### src/rtl/fifo_id_pipe.sv
// Pipeline register between the fetch buffer and the decoder: a main entry plus a
// 2nd skid entry so in_ready depends only on a register, with flush and bubble counting.
module fifo_id_pipe #(
  parameter int                 LANES    = 2,
  parameter int                 INST_W   = 32,
  parameter int                 PC_W     = 32,
  parameter logic [INST_W-1:0]  NOP_INST = 32'h03400000,
  parameter int                 CNT_W    = 16
) (
  input  logic                    clk,
  input  logic                    rstn,
  input  logic                    flush,
  input  logic [1:0]              flush_cause,
  input  logic                    stall,
  input  logic                    in_valid,
  output logic                    in_ready,
  input  logic [LANES-1:0]        in_mask,
  input  logic [LANES*INST_W-1:0] in_inst,
  input  logic [LANES*PC_W-1:0]   in_pc,
  output logic                    out_valid,
  input  logic                    out_ready,
  output logic [LANES-1:0]        out_mask,
  output logic [LANES*INST_W-1:0] out_inst,
  output logic [LANES*PC_W-1:0]   out_pc,
  output logic [1:0]              last_flush_cause,
  output logic [CNT_W-1:0]        bubble_cnt
);

  localparam logic [CNT_W-1:0] CNT_MAX = '1;

  logic                    m_valid_q, m_valid_d;
  logic [LANES-1:0]        m_mask_q, m_mask_d;
  logic [LANES*INST_W-1:0] m_inst_q, m_inst_d;
  logic [LANES*PC_W-1:0]   m_pc_q, m_pc_d;
  logic                    s_valid_q, s_valid_d;
  logic [LANES-1:0]        s_mask_q, s_mask_d;
  logic [LANES*INST_W-1:0] s_inst_q, s_inst_d;
  logic [LANES*PC_W-1:0]   s_pc_q, s_pc_d;
  logic [1:0]              cause_q, cause_d;
  logic [CNT_W-1:0]        bubble_q, bubble_d;

  logic acc, take, store;

  assign in_ready         = ~s_valid_q;
  assign out_valid        = m_valid_q & ~stall;
  assign acc              = in_valid & in_ready;
  assign take             = out_valid & out_ready;
  // An all-invalid bundle is consumed from the source but never occupies an entry.
  assign store            = acc & (|in_mask);
  assign last_flush_cause = cause_q;
  assign bubble_cnt       = bubble_q;

  always_comb begin
    m_valid_d = m_valid_q;
    m_mask_d  = m_mask_q;
    m_inst_d  = m_inst_q;
    m_pc_d    = m_pc_q;
    s_valid_d = s_valid_q;
    s_mask_d  = s_mask_q;
    s_inst_d  = s_inst_q;
    s_pc_d    = s_pc_q;
    cause_d   = cause_q;
    bubble_d  = bubble_q;
    if (flush) begin
      m_valid_d = 1'b0;
      s_valid_d = 1'b0;
      cause_d   = flush_cause;
    end else if (!m_valid_q || take) begin
      if (m_valid_q && s_valid_q) begin
        m_mask_d  = s_mask_q;
        m_inst_d  = s_inst_q;
        m_pc_d    = s_pc_q;
        s_valid_d = 1'b0;
      end else if (store) begin
        m_valid_d = 1'b1;
        m_mask_d  = in_mask;
        m_inst_d  = in_inst;
        m_pc_d    = in_pc;
      end else begin
        m_valid_d = 1'b0;
      end
    end else if (store) begin
      s_valid_d = 1'b1;
      s_mask_d  = in_mask;
      s_inst_d  = in_inst;
      s_pc_d    = in_pc;
    end
    if (!m_valid_q && !stall && !flush && (bubble_q != CNT_MAX)) begin
      bubble_d = bubble_q + CNT_W'(1);
    end
  end

  always_comb begin
    out_mask = '0;
    out_inst = '0;
    out_pc   = '0;
    for (int i = 0; i < LANES; i++) begin
      if (m_valid_q && m_mask_q[i]) begin
        out_mask[i]                 = 1'b1;
        out_inst[i*INST_W +: INST_W] = m_inst_q[i*INST_W +: INST_W];
        out_pc[i*PC_W +: PC_W]       = m_pc_q[i*PC_W +: PC_W];
      end else begin
        out_inst[i*INST_W +: INST_W] = NOP_INST;
      end
    end
  end

  always_ff @(posedge clk or negedge rstn) begin
    if (!rstn) begin
      m_valid_q <= 1'b0;
      m_mask_q  <= '0;
      m_inst_q  <= '0;
      m_pc_q    <= '0;
      s_valid_q <= 1'b0;
      s_mask_q  <= '0;
      s_inst_q  <= '0;
      s_pc_q    <= '0;
      cause_q   <= '0;
      bubble_q  <= '0;
    end else begin
      m_valid_q <= m_valid_d;
      m_mask_q  <= m_mask_d;
      m_inst_q  <= m_inst_d;
      m_pc_q    <= m_pc_d;
      s_valid_q <= s_valid_d;
      s_mask_q  <= s_mask_d;
      s_inst_q  <= s_inst_d;
      s_pc_q    <= s_pc_d;
      cause_q   <= cause_d;
      bubble_q  <= bubble_d;
    end
  end

endmodule

### config.mk
export PLATFORM = asap7
export DESIGN_NAME = fifo_id_pipe
export DESIGN_NICKNAME = d
export VERILOG_FILES = /design/src/rtl/fifo_id_pipe.sv
export SDC_FILE = /design/constraint.sdc
export NUM_CORES = 1
export LEC_CHECK = 0
export ABC_AREA = 1
export ABC_CLOCK_PERIOD_IN_PS = 647
export BUFFER_PORTS_ARGS = -buffer_cell BUFx2_ASAP7_75t_R
export CORE_ASPECT_RATIO = 0.8
export CORE_MARGIN = 1
export CORE_UTILIZATION = 45
export CORNER = TC
export DETAILED_ROUTE_END_ITERATION = 10
export GPL_ROUTABILITY_DRIVEN = 0
export PLACE_DENSITY_LB_ADDON = 0.2
export SKIP_LAST_GASP = 1
export SLEW_MARGIN = 20
export SYNTH_ARGS = -nofsm -noshare
export SYNTH_HDL_FRONTEND = slang
export SYNTH_SLANG_ARGS = --single-unit
export TNS_END_PERCENT = 20
### constraint.sdc
# times in ps, capacitances in fF
create_clock -name clk -period 647 [get_ports clk]
set_input_delay 32.35 -clock clk [delete_from_list [all_inputs] [get_ports clk]]
set_output_delay 32.35 -clock clk [all_outputs]
set_load 3 [all_outputs]
# After elaboration in Yosys (flattened, before gate mapping)
# Cells that the tools add are included.
classes:
  eq_ne: 3
  muxes: 20
  n_reduce_logical: 18
  add_sub_neg: 1
  bitwise: 8
ops:
  columns: ["operator", "n"]
  rows:
  - ["64-bit two-way mux", 4]
  - ["32-bit two-way mux", 4]
  - ["16-bit by 1-bit adder with 16-bit output (second input constant)", 1]
  - ["16-bit != test (second input constant)", 1]
  - ["1-bit two-way mux", 10]
  - ["1-bit logical AND", 6]
  - ["3-bit AND reduction", 2]
  - ["1-bit AND", 4]
  - ["2-bit two-way mux", 2]
  - ["1-bit inverter", 4]
  - ["2-bit AND reduction", 2]
  - ["2-bit nonzero test", 2]
  - ["1-bit zero test", 3]
  - ["3-bit by 2-bit != test with 1-bit output (second input constant)", 1]
  - ["3-bit nonzero test", 1]
  - ["2-bit != test (second input constant)", 1]
  - ["2-bit OR reduction", 1]
  - ["1-bit logical OR", 1]
totals:
  in_bits: 138
  reg_bits: 280
  elab_cells: 60
  output_inout_bits: 150

# Depth between registers and ports, before layout
# Gate-level depths: netlist of the first run.
logic_depth:
  word_depth: 7
  ltp_mapped: 9
  mapped_depth_nobuf: 7

# Worst setup path before layout of the first run
# Ideal clock, no wire load.
synth_timing:
  path_type: "register -> register"
  from: "reg s_valid_q"
  to: "reg m_inst_q[0]"
  path_stages_with_launch: 9
  path_slack_ps: 359.2
  arrival_ps: 263.2
  setup_ps: 24.5
  required_time_ps: 622.5
  synth_period_minus_slack_ps: 287.8
  path_buffers: 3
  path_cell_list: "DFFASRHQNx1 NAND2x1 AOI21x1 OAI21x1 OR2x2 BUFx2 BUFx4f BUFx3 OAI21x1"
synth_via:
  elab_chain_len: 5
  elab_cells_between_ends: 7
  classes_between: "1 x mux; 3 x bitwise; 3 x reduce/logical"
synth_rtl:
  columns: ["item", "line_no", "rtl"]
  rows:
  - ["from (decl)", "35", "logic s_valid_q, s_valid_d;"]
  - ["from (signal assigned)", "125", "s_valid_q <= s_valid_d;"]
  - ["1-bit inverter", "44", "assign in_ready = ~s_valid_q;"]
  - ["1-bit AND", "46", "assign acc = in_valid & in_ready;"]
  - ["1-bit AND", "49", "assign store = acc & (|in_mask);"]
  - ["2-bit nonzero test (no line)", null, null]
  - ["3-bit AND reduction (no line)", null, null]
  - ["to (signal assigned)", "123", "m_inst_q <= m_inst_d;"]
  - ["to (decl)", "33", "logic [LANES*INST_W-1:0] m_inst_q, m_inst_d;"]
# Parallel ways exist; a longest one is shown, timed or not.
# A chain may end at the register's enable or synchronous reset.

# Worst setup path after layout of the first run
layout_timing:
  from: "reg m_valid_q"
  to: "reg m_inst_q[5]"
layout_via:
  elab_chain_len: 4
  elab_cells_between_ends: 8
  classes_between: "1 x mux; 2 x bitwise; 5 x reduce/logical"
layout_rtl:
  columns: ["item", "line_no", "rtl"]
  rows:
  - ["from (decl)", "31", "logic m_valid_q, m_valid_d;"]
  - ["from (signal assigned)", "121", "m_valid_q <= m_valid_d;"]
  - ["1-bit AND", "45", "assign out_valid = m_valid_q & ~stall;"]
  - ["1-bit AND", "47", "assign take = out_valid & out_ready;"]
  - ["1-bit logical OR", "68", "end else if (!m_valid_q || take) begin"]
  - ["3-bit AND reduction (no line)", null, null]
# Parallel ways exist; a longest one is shown, timed or not.

==> results of run 1 <==
-- layout by cell type, fill, tap and decap left out, types with 2 or more instances in the layout --
cell type	n
AO21x1	263
NAND3x1	3
INVx1	156
NOR3x1	2
AOI21x1	9
BUFx16f	14
BUFx24	9
XOR2x2	11
NOR2x2	3
NOR2x1	296
OAI21x1	269
BUFx8	6
NAND2x1	27
BUFx3	4
TIEHIx1	280
BUFx2	627
AND2x2	124
INVx4	2
DFFASRHQNx1	280
BUFx10	4
BUFx6f	8
AND3x1	2
-- final timing paths --
kind,startpoint,endpoint,slack [ps],depth (start not counted)
worst max-delay path,m_valid_q,m_inst_q[5],119,9
worst min-delay path,in_inst[53],s_inst_q[53],4,4
worst max register to register,m_valid_q,m_inst_q[5],119,9
worst min register to register,bubble_cnt[15],bubble_cnt[15],62,1
max in group asynchronous,rstn,m_pc_q[29],491,6
min in group asynchronous,rstn,m_mask_q[0],16,4
-- cells in the mapped netlist (2+ instances only) --
cell | n | area [um^2]
NOR2x1 | 296 | 25.9
DFFASRHQNx1 | 280 | 106
OAI21x1 | 269 | 31.4
AO21x1 | 263 | 23.0
INVx1 | 156 | 6.82
AND2x2 | 124 | 10.8
BUFx2 | 93 | 6.78
NAND2x1 | 27 | 2.36
BUFx3 | 15 | 1.31
XOR2x2 | 11 | 1.76
AOI21x1 | 9 | 1.05
BUFx4f | 8 | 0.933
NAND3x1 | 3 | 0.481
NOR2x2 | 3 | 0.437
AND3x1 | 2 | 0.175
NOR3x1 | 2 | 0.321
-- what timing repair did --
action,4_1_cts,5_1_grt
setup buffers,0,0
hold buffers,322,17
hold endpoints to repair,366,17
-- layout make-up --
cell class	count	area, um^2
Tie cell	280	12.2
Tap cell	146	4.26
Multi-Input combinational cell	1014	98.3
Fill cell	2604	201
Clock buffer	21	5.51
Timing Repair Buffer	651	52.0
Sequential cell	280	106
Clock inverter	3	0.262
Inverter	157	6.91
-- sequential cells by signal, indices dropped and copies added (netlist names), 2 cells and up --
name	flops
bubble_cnt	16
m_inst_q	64
s_mask_q	2
s_inst_q	64
last_flush_cause	2
m_pc_q	64
s_pc_q	64
m_mask_q	2
-- routing by layer --
metal	part of all wire	wire length, um	vias to the layer above
M1	-	-	6373
M2	0.38	1890	9073
M3	0.48	2390	935
M4	0.10	511	203
M5	0.040	198	2
M6	0.0012	6	0
M7	0	0	-
-- metrics by stage --
step,utilization,hold WS (ps),cells
floorplan,-,11.2,1848
global route,0.587,0.0153,2552
detailed placement,0.516,45.0,2178
CTS,0.576,0.0762,2524
finish,0.587,3.59,2552
global placement,0.516,46.1,2178
-- logic make-up (layout without fill, tap and decap cells) --
group	after synthesis	after routing	synth area share
AO/OA/AOI/OAI	542	542	0.252
flip-flops	280	280	0.481
buffers and inverters	274	832	0.0729
other	1	280	0.000198
XOR/XNOR	11	11	0.00800
AND/OR/NAND/NOR	461	461	0.186
-- critical path, cell delays in order, from the launching register on --
cell and delay, ps:
DFFASRHQNx1 91, NOR2x2 24, BUFx6f 30, BUFx24 38
BUFx24 36, BUFx10 47, BUFx24 58, NOR2x1 27
AO21x1 29, OAI21x1 14
-- power by group through the flow --
stage          registers, mW  logic, mW  clock network [mW]
2_1_floorplan          0.776      0.436                   0
3_3_place_gp           0.785      0.512                   0
3_5_place_dp           0.788      0.518                   0
4_1_cts                0.778      0.582               0.363
5_1_grt                0.786      0.627               0.377
6_report               0.777      0.592               0.358
==> reports/results.txt, run 1 <==
Outcome - complete, but fails checks
Failing checks - max-slew violations
Number of DRC markers in iteration 0 - 356
Std-Cell Rows - 73
P&R area growth vs syn - 29.5%
Final Power - 1.73 mW
Via count - 16586
WS Path Type - reg -> reg
Core region area - 486 um^2
CP Capture Type - flip-flop
Routed Antenna Nets - 0
Fmax achieved - 1890 MHz
Top Ports - 288
Final HPWL DP - 3.09 mm
H-tree Lvls - 1
Routing usage on M3 - 0.203
Combinational Power Share - 0.343
Top FF cell, synth - DFFASRHQNx1
# diodes - 0
Vias in the first global route - 15675
Largest net degree at the start of global routing - 154
Final setup vio count - 0
TritonCTS buffer count - 17
Worst Max-Slew Pin Slew - 413 ps
DIE HEIGHT - 21.8 um
Period utilization - 0.816
Register area share after synthesis - 0.481
Clock share of power - 0.207
Die area - 583 um^2
Worst setup slack after layout - 119 ps
Slew Limit Headroom - -0.290
Cell internal pwr - 1.15 mW
Cell Area, Synth - 221 um^2
DRT Pass-1 Iters - 4
Synth unique cells - 24
Setup Slack @ Placement - 216 ps
DRT Wirelength - 5.00 mm
CTS Buffer Depth - 3
Total negative slack - 0 ps
Placed cell areas - 251 um^2
Net Switching - 580 uW
Die W - 26.8 um
Worst-Skew Late Latency - 84 ps
CP Launch Type - flip-flop
Total Routing Usage GR - 0.103
Pwr/cell area - 6050 mW/mm^2
CTS tree - built
#FFs+latches synth - 280
Worst min path class - in -> reg
Via/cell ratio - 6.50
Clk sinks - 280
Mapped Cells - 1569
Setup repair after global routing missed its margin - false
Fin area - 286 um^2
Final-report max-slew violation count - 35
M2 Usage GRT - 0.250
# port buffers - 287
LEAKAGE - 203 nW
Async SR Flop Fraction - 1.00
Final Skew - 7.58 ps
Clk root buf - BUFx8
Nets - 2539
Sw frac - 0.336
Seq pwr share - 0.450
Final hold violations - 0
WL per Instance - 1.96 um
Grt ovf - 0
CP required - 712 ps
Syn. warnings - 1
Initial Utilization - 0.454
GR peak layer - M2
Post-CTS sizing - 0
Maximum vdd ir drop - 2240 uV
Worst Path Arrival - 594 ps
First-pass GRT wire length - 7.99 mm
Crit-path max FO - 83
Post-route minimum period - 528 ps
Post-route DRC - 0
Clk slew on worst S/H paths - 17 ps
Max-Cap Viols - 0
Syn_area_per_cell - 0.141 um^2
GR Layer Usage M4 - 0.0311
Share of layout cells above drive strength 1 - 0.339
Power figures use the tool's default switching activity.
==> run 2, diff against run 1 <==
ABC_AREA = 0   (was 1)
ABC_CLOCK_PERIOD_IN_PS = 455   (was 647)
clock period = 455 ps   (was 647 ps; I/O delays follow)
==> reports/results.txt, run 2 <==
Outcome - completed
Crit path cell chain - OR2x2 -> BUFx6f -> NOR2x1 -> BUFx2
Synth unique cells - 23
Worst-Skew Late Latency - 84 ps
Final setup vio count - 0
Fill count - 2242
Largest net degree at the start of global routing - 119
#FFs+latches synth - 280
Syn. warnings - 1
Cells after DPL - 1884
Post-route DRC - 0
Slew Limit Headroom - 0.368
WL per Instance - 1.98 um
Cell Area, Synth - 199 um^2
GR Layer Usage M4 - 0.0260
DRT Wirelength - 4.59 mm
Pwr/cell area - 8870 mW/mm^2
Via/cell ratio - 6.70
CTS tree - built
Final HPWL DP - 2.87 mm
Nets - 2313
Crit-path max FO - 24
Most common cell after layout, fill and taps aside - BUFx2
CP delay by family, top - simple AND/OR/NAND/NOR gates
WS Path Type - reg -> out
Worst min path class - in -> reg
Reg2reg path depth - 5
Fmax achieved - 2440 MHz
Maximum vdd ir drop - 3200 uV
Mapped Cells - 1258
Vias in the first global route - 14639
Area of the multi-input gates - 82.7 um^2
Clk root buf - BUFx8
DIE HEIGHT - 20.8 um
Top Ports - 288
P&R area growth vs syn - 34.6%
Grt ovf - 0
Worst Max-Slew Pin Slew - 202 ps
Number of DRC markers in iteration 0 - 344
Final Skew - 6.99 ps
Critical path's slowest cell - DFFASRHQNx1
Core region area - 437 um^2
Top-count cell post-synth - DFFASRHQNx1
# diodes - 0
CP required - 432 ps
Worst hold path cell count - 5
LEAKAGE - 189 nW
Clk sinks - 280
Register area share after synthesis - 0.534
# port buffers - 287
Share of the synthesized area in the top cell type - 0.534
Most frequent cells in the layout - 697 x BUFx2, 280 x DFFASRHQNx1, 280 x TIEHIx1
CP Capture Type - output pin
Final hold violations - 0
GR peak layer - M2
Setup repair after global routing missed its margin - false
Initial Utilization - 0.455
Final-report max-slew violation count - 0
Cell depth of the worst setup path - 4
Post-Layout Cell Count - 2321
Yosys top cell by area - DFFASRHQNx1
Min Hold Slack - 2.90 ps
Share of layout cells above drive strength 1 - 0.415
CP Launch Type - flip-flop
Max-Cap Viols - 0
Async SR Flop Fraction - 1.00
Register area - 106 um^2
TritonCTS buffer count - 17
Std-Cell Rows - 69
Clk slew on worst S/H paths - 16 ps
Routing usage on M3 - 0.209
List of most frequent post-synthesis cells - 280 x DFFASRHQNx1, 260 x NOR2x1, 140 x NAND2x1
Worst Path Arrival - 386 ps
Die area - 530 um^2
Worst path bufs/invs - 2
Top FF cell, synth - DFFASRHQNx1
Total negative slack - 0 ps
Period utilization - 0.899
H-tree Lvls - 1
First-pass GRT wire length - 7.27 mm
Routed Antenna Nets - 0
Syn_area_per_cell - 0.158 um^2
DRT Pass-1 Iters - 4
CP max stage delay - 93 ps
Total Routing Usage GR - 0.103
Main area contributors after synthesis - DFFASRHQNx1 53%, NOR2x1 11%, AOI21x1 7.9%
Post-CTS Setup Bufs - 0
Post-route minimum period - 409 ps
Via count - 15551
Die W - 25.5 um
M2 Usage GRT - 0.243
Hold buffer count at cts - 385
CTS Buffer Depth - 3
run 2: kinds of logic (layout without fill, tap and decap cells):
| logic type | count (synthesis) | after routing | synth area share |
|---|---|---|---|
| xor gates and xnor gates | 8 | 8 | 0.00653 |
| buffers and inverters | 131 | 777 | 0.0490 |
| and+or+nand+nor | 432 | 432 | 0.192 |
| DFF | 280 | 280 | 0.534 |
| other | 1 | 280 | 0.000220 |
| AOI/OAI and AO/OA | 406 | 406 | 0.218 |
run 2: final timing paths:
check                      slack (ps)            to        start
hold / removal                      3   m_mask_q[0]   in_mask[0]
hold reg to reg                    57   m_mask_q[1]  m_mask_q[1]
setup reg to reg                   68  m_inst_q[52]    m_valid_q
setup / recovery                   46   out_inst[0]    m_valid_q
min in group asynchronous          10    m_pc_q[61]         rstn
max in group asynchronous         315     m_pc_q[3]         rstn
run 2: worst min-delay path: cells and delay by family:
family	cells	cell delay, ps
and+or+nand+nor	1	11
AOI/OAI and AO/OA	2	31
buffers and inverters	2	36
run 2: area by class of cell:
class / count / area share
clock inverter: 3 / 0.000981
sequential: 280 / 0.397
inverter: 27 / 0.00442
multi-input combinational: 846 / 0.309
clock buffer: 24 / 0.0224
tap: 138 / 0.0150
timing repair buffer: 723 / 0.205
tie: 280 / 0.0458
run 2: per-stage QoR:
step / total power, mW / setup WS (ps) / utilization / cell area (um^2)
finish: 2.37 / 45.8 / 0.613 / 267
detailed placement: 1.69 / 103 / 0.529 / 231
global route: 2.44 / 33.6 / 0.613 / 267
global placement: 1.68 / 107 / 0.529 / 231
floorplan: 1.54 / 155 / - / 211
CTS: 2.36 / 48.8 / 0.608 / 265
run 2: metal layers:
layer / wire length, um / vias up / share of wire
M1: - / 5773 / -
M2: 1640 / 8575 / 0.36
M3: 2280 / 990 / 0.50
M4: 469 / 213 / 0.10
M5: 198 / 0 / 0.043
M6: 0 / 0 / 0
M7: 0 / - / 0
run 2: report_power, final:
| group | total, mW | switching [mW] | internal (mW) |
|---|---|---|---|
| sequential | 1.13 | 0.174 | 0.960 |
| combinational | 0.707 | 0.313 | 0.394 |
| clock | 0.530 | 0.254 | 0.276 |
==> run 3, diff against run 2 <==
PLACE_DENSITY = 0.74   (was unset)
PLACE_DENSITY_LB_ADDON = unset   (was 0.2)
==> reports/results.txt, run 3 (synthesized netlist as in run 2, its figures left out) <==
Outcome - completed
Top Ports - 288
WS Path Type - reg -> out
Initial Utilization - 0.455
Nets - 2321
Final setup vio count - 0
Crit-path max FO - 22
Post-route minimum period - 401 ps
Setup repair after global routing missed its margin - false
Core region area - 437 um^2
Clk root buf - BUFx8
Worst min path class - in -> reg
Most common cell after layout, fill and taps aside - BUFx2
Worst Path Arrival - 378 ps
DRT Wirelength - 4.65 mm
Share of layout cells above drive strength 1 - 0.418
Hold Startpoint - in_pc[41]
Worst setup slack after layout - 54.2 ps
Hold buffer count at cts - 388
First-pass GRT wire length - 7.36 mm
Final Power - 2.38 mW
Fill count - 2054
Final hold violations - 0
CTS tree - built
Vias in the first global route - 14830
Total Routing Usage GR - 0.104
Post-route DRC - 0
Grt ovf - 0
Pwr/cell area - 8890 mW/mm^2
Std-Cell Rows - 69
Final HPWL DP - 3.01 mm
Min Hold Slack - 2.98 ps
Slew Limit Headroom - 0.404
CTS Buffer Depth - 3
Clk slew on worst S/H paths - 17 ps
Clk sinks - 280
Final-report max-slew violation count - 0
Crit path cell chain - OR2x2 -> BUFx6f -> NOR2x1 -> BUFx2
Final Skew - 6.51 ps
Number of DRC markers in iteration 0 - 452
Utilization after layout - 0.614
Critical path launch point - m_valid_q
Worst hold path cell count - 5
Worst path bufs/invs - 2
Die area - 530 um^2
CP delay by family, top - simple AND/OR/NAND/NOR gates
DIE HEIGHT - 20.8 um
LEAKAGE - 190 nW
Critical path's slowest cell - DFFASRHQNx1
Worst-Skew Late Latency - 87 ps
H-tree Lvls - 1
WL per Instance - 1.99 um
Maximum vdd ir drop - 3050 uV
CP Launch Type - flip-flop
Total negative slack - 0 ps
TritonCTS buffer count - 16
CP Capture Type - output pin
Via/cell ratio - 6.76
R2R Setup Slk - 98 ps
Post-CTS Setup Bufs - 0
Largest net degree at the start of global routing - 94
Reg-to-Reg Start - m_valid_q
# port buffers - 287
CP required - 432 ps
Worst Max-Slew Pin Slew - 191 ps
Max-Cap Viols - 0
Period utilization - 0.881
DRT Pass-1 Iters - 4
Via count - 15768
CP max stage delay - 92 ps
WHS Endpoint - m_pc_q[41]
Most frequent cells in the layout - 693 x BUFx2, 280 x DFFASRHQNx1, 280 x TIEHIx1
Reg2reg path depth - 6
Die W - 25.5 um
Setup Slack @ Placement - 104 ps
Fmax achieved - 2490 MHz
Worst r2r dst - s_pc_q[54]
P&R area growth vs syn - 35.0%
# diodes - 0
Routed Antenna Nets - 0
## run 3: cell count changes in the layout (fill, tap and decap cells not counted)
cell / change
BUFx3: +8
BUFx6f: +5
BUFx2: -4
BUFx24: -2
BUFx8: +2
INVx3: +1
INVx4: +1
INVx5: -1
## run 3: power by group
group | switching, mW | total (mW) | internal (mW)
clock network | 0.252 | 0.539 | 0.287
registers | 0.172 | 1.13 | 0.959
logic | 0.319 | 0.713 | 0.394
## run 3: through the flow
step / cell area (um^2) / std cells
after global routing: 268 / 2331
after CTS: 267 / 2312
after detailed placement: 232 / 1896
after floorplan: 211 / 1537
after global placement: 232 / 1896
final: 268 / 2331
## run 3: area by class of cell
class / count / area, um^2 / share of cell area
Tie cell: 280 / 12.2 / 0.0457
Inverter: 27 / 1.18 / 0.00440
Clock buffer: 24 / 6.20 / 0.0231
Timing Repair Buffer: 732 / 55.3 / 0.206
Multi-Input combinational cell: 846 / 82.7 / 0.309
Sequential cell: 280 / 106 / 0.396
Tap cell: 138 / 4.02 / 0.0150
Clock inverter: 4 / 0.321 / 0.00120
## run 3: layer usage
layer | vias up | GRT usage | routed length [um] | share of wire
M5 | 0 | 0.0218 | 172 | 0.037
M4 | 202 | 0.0282 | 566 | 0.12
M3 | 1118 | 0.211 | 2280 | 0.49
M6 | 0 | 0 | 0 | 0
M7 | - | 0 | 0 | 0
M1 | 5791 | - | - | -
M2 | 8657 | 0.248 | 1630 | 0.35
## run 3: worst min-delay path: cells and delay by family
family / cells / cell delay, ps
buffers and inverters: 2 / 34
AO/OA/AOI/OAI: 2 / 32
AND/OR/NAND/NOR: 1 / 11
## run 3: worst max path at each step
stage	endpoint	cells past startpoint
after floorplan	m_inst_q[0]	6
after global placement	m_inst_q[36]	5
after detailed placement	m_inst_q[36]	5
after CTS	out_pc[31]	4
after global routing	out_inst[3]	4
final	out_inst[3]	4
